[config.mk]
export PLATFORM = ihp-sg13g2
export DESIGN_NAME = speed_ctrl_n_flat
export DESIGN_NICKNAME = d
export VERILOG_FILES = /design/src/rtl/speed_ctrl_n_if.sv /design/src/rtl/speed_ctrl_n.sv /design/src/flat_wrapper.sv
export SDC_FILE = /design/constraint.sdc
export NUM_CORES = 1
export LEC_CHECK = 0
export BUFFER_PORTS_ARGS = -buffer_cell sg13g2_buf_2
export CORE_MARGIN = 22
export CORE_UTILIZATION = 55
export DETAILED_ROUTE_END_ITERATION = 12
export PLACE_DENSITY = 0.77
export SLEW_MARGIN = 20
export SYNTH_ARGS = -nofsm -noshare
export SYNTH_HDL_FRONTEND = slang
export SYNTH_SLANG_ARGS = --single-unit
[constraint.sdc]
create_clock -name clk -period 2 [get_ports clk]
set_clock_uncertainty 0.2 [all_clocks]
set_input_delay 0 -clock clk [delete_from_list [all_inputs] [get_ports clk]]
set_output_delay 0 -clock clk [all_outputs]
set_load 0.05 [all_outputs]
[src/rtl/speed_ctrl_n_if.sv]
// Button inputs and level/pause/tick outputs of the speed controller.
interface speed_ctrl_n_if #(
    parameter int LEVEL_W = 2
);
    logic               pause_btn;
    logic               up_btn;
    logic               down_btn;
    logic [LEVEL_W-1:0] level;
    logic               paused;
    logic               tick;

    modport master (
        output pause_btn, up_btn, down_btn,
        input  level, paused, tick
    );

    modport slave (
        input  pause_btn, up_btn, down_btn,
        output level, paused, tick
    );
endinterface

[src/rtl/speed_ctrl_n.sv]
// Speed/pause controller: debounced buttons, saturating level,
// pause state and level-dependent step tick.
module speed_ctrl_n #(
    parameter int NUM_LEVELS      = 4,
    parameter int RESET_LEVEL     = 1,
    parameter int DEBOUNCE_CYCLES = 4,
    parameter int BASE_PERIOD     = 4,
    parameter int LEVEL_W         = $clog2(NUM_LEVELS)
) (
    input  logic          clk,
    input  logic          rst_n,
    speed_ctrl_n_if.slave bus
);
    localparam int MAX_PERIOD = BASE_PERIOD << (NUM_LEVELS - 1);
    localparam int CNT_W      = $clog2(MAX_PERIOD);
    localparam int DB_W       = $clog2(DEBOUNCE_CYCLES + 1);
    localparam logic [LEVEL_W-1:0] TOP_LVL = LEVEL_W'(NUM_LEVELS - 1);
    localparam logic [LEVEL_W-1:0] RST_LVL = LEVEL_W'(RESET_LEVEL);

    typedef enum logic {RUN, HOLD} state_e;

    state_e             state_q, state_d;
    logic [2:0]         raw, sync1_q, sync2_q;
    logic [2:0]         filt_q, filt_d, prev_q, press;
    logic [DB_W-1:0]    cnt_q [3];
    logic [DB_W-1:0]    cnt_d [3];
    logic [LEVEL_W-1:0] level_q, level_d;
    logic [CNT_W-1:0]   tcnt_q, tcnt_d, per_m1;
    logic               oor, up_ev, dn_ev, changed, tick_w;

    // bit 2 pause, bit 1 up, bit 0 down
    assign raw   = {bus.pause_btn, bus.up_btn, bus.down_btn};
    assign press = filt_q & ~prev_q;

    always_comb begin
        filt_d = filt_q;
        for (int i = 0; i < 3; i++) begin
            cnt_d[i] = '0;
            if (sync2_q[i] != filt_q[i]) begin
                if (cnt_q[i] + DB_W'(1) == DB_W'(DEBOUNCE_CYCLES))
                    filt_d[i] = sync2_q[i];
                else
                    cnt_d[i] = cnt_q[i] + DB_W'(1);
            end
        end
    end

    always_comb begin
        state_d = state_q;
        level_d = level_q;
        oor     = int'(level_q) >= NUM_LEVELS;
        up_ev   = press[1] & ~press[0] & ~press[2] & ~oor;
        dn_ev   = press[0] & ~press[1] & ~press[2] & ~oor;
        if (press[2])
            state_d = (state_q == RUN) ? HOLD : RUN;
        unique case (1'b1)
            oor:     level_d = RST_LVL;
            up_ev:   if (level_q != TOP_LVL) level_d = level_q + LEVEL_W'(1);
            dn_ev:   if (level_q != '0) level_d = level_q - LEVEL_W'(1);
            default: ;
        endcase
        changed = (state_d != state_q) | (level_d != level_q);
    end

    always_comb begin
        per_m1 = '0;
        for (int i = 0; i < NUM_LEVELS; i++)
            if (int'(level_q) == i)
                per_m1 = CNT_W'((BASE_PERIOD << (NUM_LEVELS - 1 - i)) - 1);
    end

    always_comb begin
        tick_w = 1'b0;
        tcnt_d = tcnt_q + CNT_W'(1);
        if (state_q == HOLD || changed) begin
            tcnt_d = '0;
        end else if (tcnt_q == per_m1) begin
            tick_w = 1'b1;
            tcnt_d = '0;
        end
    end

    always_ff @(posedge clk or negedge rst_n) begin
        if (!rst_n) begin
            sync1_q <= '0;
            sync2_q <= '0;
            filt_q  <= '0;
            prev_q  <= '0;
            for (int i = 0; i < 3; i++) cnt_q[i] <= '0;
            state_q <= RUN;
            level_q <= RST_LVL;
            tcnt_q  <= '0;
        end else begin
            sync1_q <= raw;
            sync2_q <= sync1_q;
            filt_q  <= filt_d;
            prev_q  <= filt_q;
            for (int i = 0; i < 3; i++) cnt_q[i] <= cnt_d[i];
            state_q <= state_d;
            level_q <= level_d;
            tcnt_q  <= tcnt_d;
        end
    end

    assign bus.level  = level_q;
    assign bus.paused = (state_q == HOLD);
    assign bus.tick   = tick_w;
endmodule
[src/flat_wrapper.sv]
// flat-port wrapper written by rule: the top's interface ports become plain ports
module speed_ctrl_n_flat 
#(
    parameter int NUM_LEVELS      = 4,
    parameter int RESET_LEVEL     = 1,
    parameter int DEBOUNCE_CYCLES = 4,
    parameter int BASE_PERIOD     = 4,
    parameter int LEVEL_W         = $clog2(NUM_LEVELS)
)
  (clk, rst_n, bus_pause_btn, bus_up_btn, bus_down_btn, bus_level, bus_paused, bus_tick);
  speed_ctrl_n_if #(.LEVEL_W(LEVEL_W)) bus_i ();
  input  logic clk;
  input  logic rst_n;
  input wire logic [$bits(bus_i.pause_btn)-1:0] bus_pause_btn;
  input wire logic [$bits(bus_i.up_btn)-1:0] bus_up_btn;
  input wire logic [$bits(bus_i.down_btn)-1:0] bus_down_btn;
  output wire logic [$bits(bus_i.level)-1:0] bus_level;
  output wire logic [$bits(bus_i.paused)-1:0] bus_paused;
  output wire logic [$bits(bus_i.tick)-1:0] bus_tick;
  assign bus_i.pause_btn = bus_pause_btn;
  assign bus_i.up_btn = bus_up_btn;
  assign bus_i.down_btn = bus_down_btn;
  assign bus_level = bus_i.level;
  assign bus_paused = bus_i.paused;
  assign bus_tick = bus_i.tick;
  speed_ctrl_n #(.NUM_LEVELS(NUM_LEVELS), .RESET_LEVEL(RESET_LEVEL), .DEBOUNCE_CYCLES(DEBOUNCE_CYCLES), .BASE_PERIOD(BASE_PERIOD), .LEVEL_W(LEVEL_W)) u_core (.clk(clk), .rst_n(rst_n), .bus(bus_i));
endmodule
==> results of run 1 <==
==> synth_stat cells, types with 3 or more instances <==
cell	instances
dfrbpq_1	29
nor2_1	17
nand2_1	10
xnor2_1	8
nand3_1	6
nand2b_1	4
mux2_1	3
nand4_1	3
nor2b_1	3
==> sequential cells by signal (all words and copies together), names as in the netlist <==
name,flops
u_core.sync2_q,3
u_core.prev_q,3
u_core.sync1_q,3
u_core.tcnt_q,5
u_core.filt_q,3
u_core.bus.paused,1
u_core.cnt_q,9
u_core.bus.level,2
==> layer usage <==
layer   wire (um)  part of all wire, %
Metal5          0                    0
Metal2       1460                   53
Metal3       1240                   45
Metal4         41                  1.5
==> cells by family (layout without fill, tap and decap cells) <==
logic type	count (synthesis)	count (layout)	share of synthesized area (%)
AOI/OAI and AO/OA	9	9	4.59
xor gates and xnor gates	10	10	6.57
muxes	3	3	2.46
buffers and inverters	4	36	1.89
and+or+nand+nor	52	52	20.2
DFF	29	29	64.3
==> worst min-delay path by stage <==
stage                                 start                end  cells after the start
after floorplan                bus_down_btn  u_core.sync1_q[0]                      0
after global placement           bus_up_btn  u_core.sync1_q[1]                      1
after detailed placement         bus_up_btn  u_core.sync1_q[1]                      1
after CTS                 u_core.sync1_q[1]  u_core.sync2_q[1]                      0
after global routing          bus_pause_btn  u_core.sync1_q[2]                      2
final                     u_core.sync1_q[1]  u_core.sync2_q[1]                      0
==> final cells by class <==
type                       instances  area share (%)
multi-input combinational         74            29.7
clock buffer                       9            3.25
sequential                        29            56.5
clock inverter                     3           0.649
timing repair buffer              21            9.16
inverter                           3           0.722
==> layout by cell type, fill, tap and decap left out <==
cell type	instances
xor2_1	2
a22oi_1	2
a221oi_1	2
nor2b_2	2
nand2_1	10
buf_2	17
nor2_1	17
inv_2	1
o21ai_1	2
or3_1	1
dlygate4sd3_1	7
and4_1	1
a21oi_2	1
nand3_1	6
nor3_1	2
inv_1	5
a21oi_1	2
and2_1	2
nor2_2	1
dfrbpq_1	29
nor2b_1	3
xnor2_1	8
nand2b_1	4
mux2_1	3
nand4_1	3
buf_1	6
==> power breakdown <==
part           switching, uW  internal (uW)  total [uW]
sequential              79.7           1000        1080
clock                    127           92.3         220
combinational            226            176         402
total                    433           1270        1710
==> per-stage QoR <==
stage	std cells	util (%)	worst slack, ps	total power (uW)
after floorplan	107	-	705	1400
after global placement	120	60.5	766	1470
after detailed placement	120	60.5	694	1490
after CTS	138	65.7	441	1720
after global routing	139	66.1	327	1790
final	139	66.1	447	1710
==> worst register-to-register path, stage by stage, from the launching register on <==
cell,delay (ps)
dfrbpq_1,200
buf_1,140
nor2b_2,140
or3_1,90
nand3_1,190
nor3_1,130
==> what timing repair did <==
item / 4_1_cts / 5_1_grt
hold buffers: 6 / 1
setup buffers: 0 / 0
endpoints found under the hold margin: 12 / 1
==> metrics.txt, run 1 <==
syn nets 112; GR Overflow Total 0; library cells used by synthesis 24; Crit Path Class reg2out; Slew @ Worst Pin 227 ps; grt Metal4 use 0%; Pins Over Slew Limit 0; reg2reg start u_core.bus.level[0]; first-pass GRT wire length 4540 um; # resized after CTS 0; Leak 0.0931 uW; Critical Path AT 1350 ps; Die X 107 um; vias in the first global route 826; io pins 9; crit path time final 1550 ps; Metal3 usage 6.11%; Main synth FF type dfrbpq_1; final instance area 2510 um2; # diodes 0; core box area 3800 um2; Post-Synthesis Cell Area 2210 um2; Startpoint Class register; Critical Path RT 1800 ps; final-stage net count 143; Setup crit start u_core.bus.level[0]; top-area cell type share of the netlist area 64.3%; Buffers on Ports 8; register area 1420 um2; largest net degree at the start of global routing 9; post-synthesis sequential area ratio 64.3%; well tap count 0; DRC 0; Die ar. 11500 um2; final setup fails 0; global route hottest layer Metal2; TritonCTS clock tree built; clock transition at the registers of the reported paths 50 ps; multi-input combinational cell area 748 um2; post-route antenna net violation count 0; wire per inst 19.7 um; synthesis-to-finish area growth 13.8%; Total GRT Usage 3.93%; CP top delay family simple AND/OR/NAND/NOR gates; root buf cell buf_2; Vias 796; die height 107 um; Ys Warns 1; hold slack -0.882 ps; DP HPWL 1950 um; reg2reg setup slack 760 ps; Initial DRT Pass Iterations 4; max-fanout violation count 0; placed cell areas 2300 um2; Max Root-Sink Buffers 2; Worst-Skew Late Latency 230 ps; min-delay worst type reg2reg; # clock sinks 29; RSZ-0062 raised after global routing false; Vias/cell 5.73; Worst Setup End Kind primary output; Rows 16; cell count after synthesis 107; cells on worst reg2reg path 5; Seq cells post-synth 29; cell accounting for the most synthesized area dfrbpq_1; Crit-path slowest cell a221oi_1; initial antenna violation count 0; PD cells 678 nW/um2; Synth area leaders dfrbpq_1 (64%), nor2_1 (5.6%), xnor2_1 (5.3%); Reg-to-Reg End u_core.tcnt_q[4]; WL final 2740 um; initial DRC count 35; Critical path buffers and inverters 2; CTS H-tree depth 3; instance count on the critical path 6; Max-cap violations 0; outcome finished with violations; relative slew slack 90.9%; violated checks hold timing; Starting Density 58.1%; Placer Congestion 0.474; worst vdd ir 0.00332 V; average footprint of a synthesized cell 20.7 um2; CTS buffer count 9; fmax 644 MHz; crit path cell chain buf_1, nor2b_2, a22oi_1, a221oi_1, and4_1, buf_2; Worst Path Max Fanout 8; Setup crit end bus_tick; Setup TNS Final 0 ps; final period utilization 77.7%; share of cells above drive strength 1 15.8%; Hold Fails Final Rpt 1; Fillers 191; GR Metal2 Demand/Resource 10.1%; CP peak stage delay 220 ps
No activity file was read; power rests on OpenSTA's default activity.
==> run 2, diff against run 1 <==
Clock period 2 ns to 1.55 ns, I/O delays scaled along.
==> run 2 against run 1 <==
The flow still finishes with violations (hold timing). Largest cell class unchanged. Worst setup slack got worse by 320 ps. Via count fell by 0.38%. Combinational power rose by 25%. Total power rose by 29%. Worst hold slack got worse by 4.1 ps.
==> metrics.txt, run 2 (synthesis gave the netlist of run 1 again) <==
outcome finished with violations; violated checks hold timing; Metal3 usage 6.08%; CP top delay family simple AND/OR/NAND/NOR gates; first-pass GRT wire length 4400 um; Buffers on Ports 8; fmax 703 MHz; Setup TNS Final 0 ps; DR WL Metal4 5 um; io pins 9; hold slack -4.95 ps; well tap count 0; TritonCTS clock tree built; Final Power 2200 uW; final setup fails 0; crit path time final 1420 ps; DRC 0; final-stage net count 140; max-fanout violation count 0; CTS buffer count 9; CTS H-tree depth 3; final period utilization 91.8%; biggest regs u_core.cnt_q: 9 flops, u_core.tcnt_q: 5 flops; Worst Setup End Kind primary output; Hold Fails Final Rpt 2; WL final 2760 um; Rows 16; min-delay worst type reg2reg; PD cells 893 nW/um2; Crit Path Class reg2out; placed cell areas 2300 um2; most frequent cells in the layout dfrbpq_1 (29), nor2_1 (17), buf_2 (17); wire per inst 20.3 um; # clock sinks 29; crit path cell chain nor2_2, nand3_1, a221oi_1, and4_1, buf_2; share of cells above drive strength 1 16.2%; Critical path buffers and inverters 1; root buf cell buf_2; clock transition at the registers of the reported paths 50 ps; Total GRT Usage 3.78%; GR Overflow Total 0; Metal3 WL post-DR 1240 um; Max-cap violations 0; initial antenna violation count 0; Biggest register u_core.cnt_q; DP HPWL 1980 um; initial DRC count 22; die height 107 um; Vias 793; Worst-Skew Late Latency 220 ps; largest net degree at the start of global routing 9; worst vdd ir 0.00225 V; Die X 107 um; synthesis-to-finish area growth 11.6%; # diodes 0; vias in the first global route 768; relative slew slack 91.3%; Vias/cell 5.83; setup bufs post-CTS 0; RSZ-0062 raised after global routing false; Placer Congestion 0.473; Critical Path AT 1220 ps; Pins Over Slew Limit 0; global route hottest layer Metal2; final instance area 2470 um2; CP peak stage delay 250 ps; commonest non-fill, non-tap cell in the layout dfrbpq_1; Worst Path Max Fanout 4; Starting Density 58.1%; core box area 3800 um2; Leak 0.0970 uW; Slew @ Worst Pin 217 ps; Initial DRT Pass Iterations 4; Critical Path RT 1350 ps; GR Metal2 Demand/Resource 9.49%; Crit-path slowest cell a221oi_1; grt Metal4 use 0%; max reg flops 9; Startpoint Class register; Max Root-Sink Buffers 2; Metal2 wire length 1510 um; Die ar. 11500 um2; post-route antenna net violation count 0
-- run 2: changes by cell type in the layout (fill, tap and decap cells not counted), sizes merged --
cell / delta
dlygate4sd3: -3
-- run 2: path summary, 6_finish.rpt --
path                                     start                 to  slack, ps  depth (start not counted)
setup / recovery              u_core.tcnt_q[4]           bus_tick        130                          5
hold / removal               u_core.sync1_q[2]  u_core.sync2_q[2]         -5                          0
setup reg to reg           u_core.bus.level[0]   u_core.tcnt_q[3]        410                          5
hold reg to reg              u_core.sync1_q[2]  u_core.sync2_q[2]         -5                          0
max in group asynchronous                rst_n  u_core.sync1_q[1]        730                          3
min in group asynchronous                rst_n    u_core.cnt_q[6]        140                          2
-- run 2: what timing repair did --
action | 4_1_cts | 5_1_grt
gates resized for setup | 0 | 0
hold buffers | 4 | 0
hold endpoints to repair | 10 | 0
-- run 2: layout make-up --
cell class / instances / area, um2
inverters: 3 / 18.1
flip-flops and latches: 29 / 1420
repair buffers: 18 / 181
clock buffers: 9 / 81.6
multi-input cells: 74 / 748
clock inverters: 3 / 16.3
fillers: 183 / 1340
-- run 2: power by group --
part | switching (uW) | total (uW) | internal [uW]
logic | 280 | 503 | 222
clock network | 165 | 284 | 119
registers | 117 | 1410 | 1300
total | 562 | 2200 | 1640
-- run 2: worst reg2reg max path: stages (launching register included) --
cell      delay, ps
dfrbpq_1        210
buf_1           110
nand2b_1         90
nand3_1          60
nand3_1         190
nor3_1          130
-- run 2: routing by layer --
layer | up-vias | share of wire, %
Metal1 | 438 | -
Metal2 | 353 | 55
Metal4 | 0 | 0.18
Metal3 | 2 | 45
Metal5 | - | 0
-- run 2: per-stage QoR --
| stage | utilization [%] | std cells | setup slack [ps] |
|---|---|---|---|
| after global routing | 64.8 | 136 | 10.1 |
| after CTS | 64.8 | 136 | 121 |
| after global placement | 60.5 | 120 | 400 |
| after floorplan | - | 107 | 255 |
| final | 64.8 | 136 | 127 |
| after detailed placement | 60.5 | 120 | 379 |
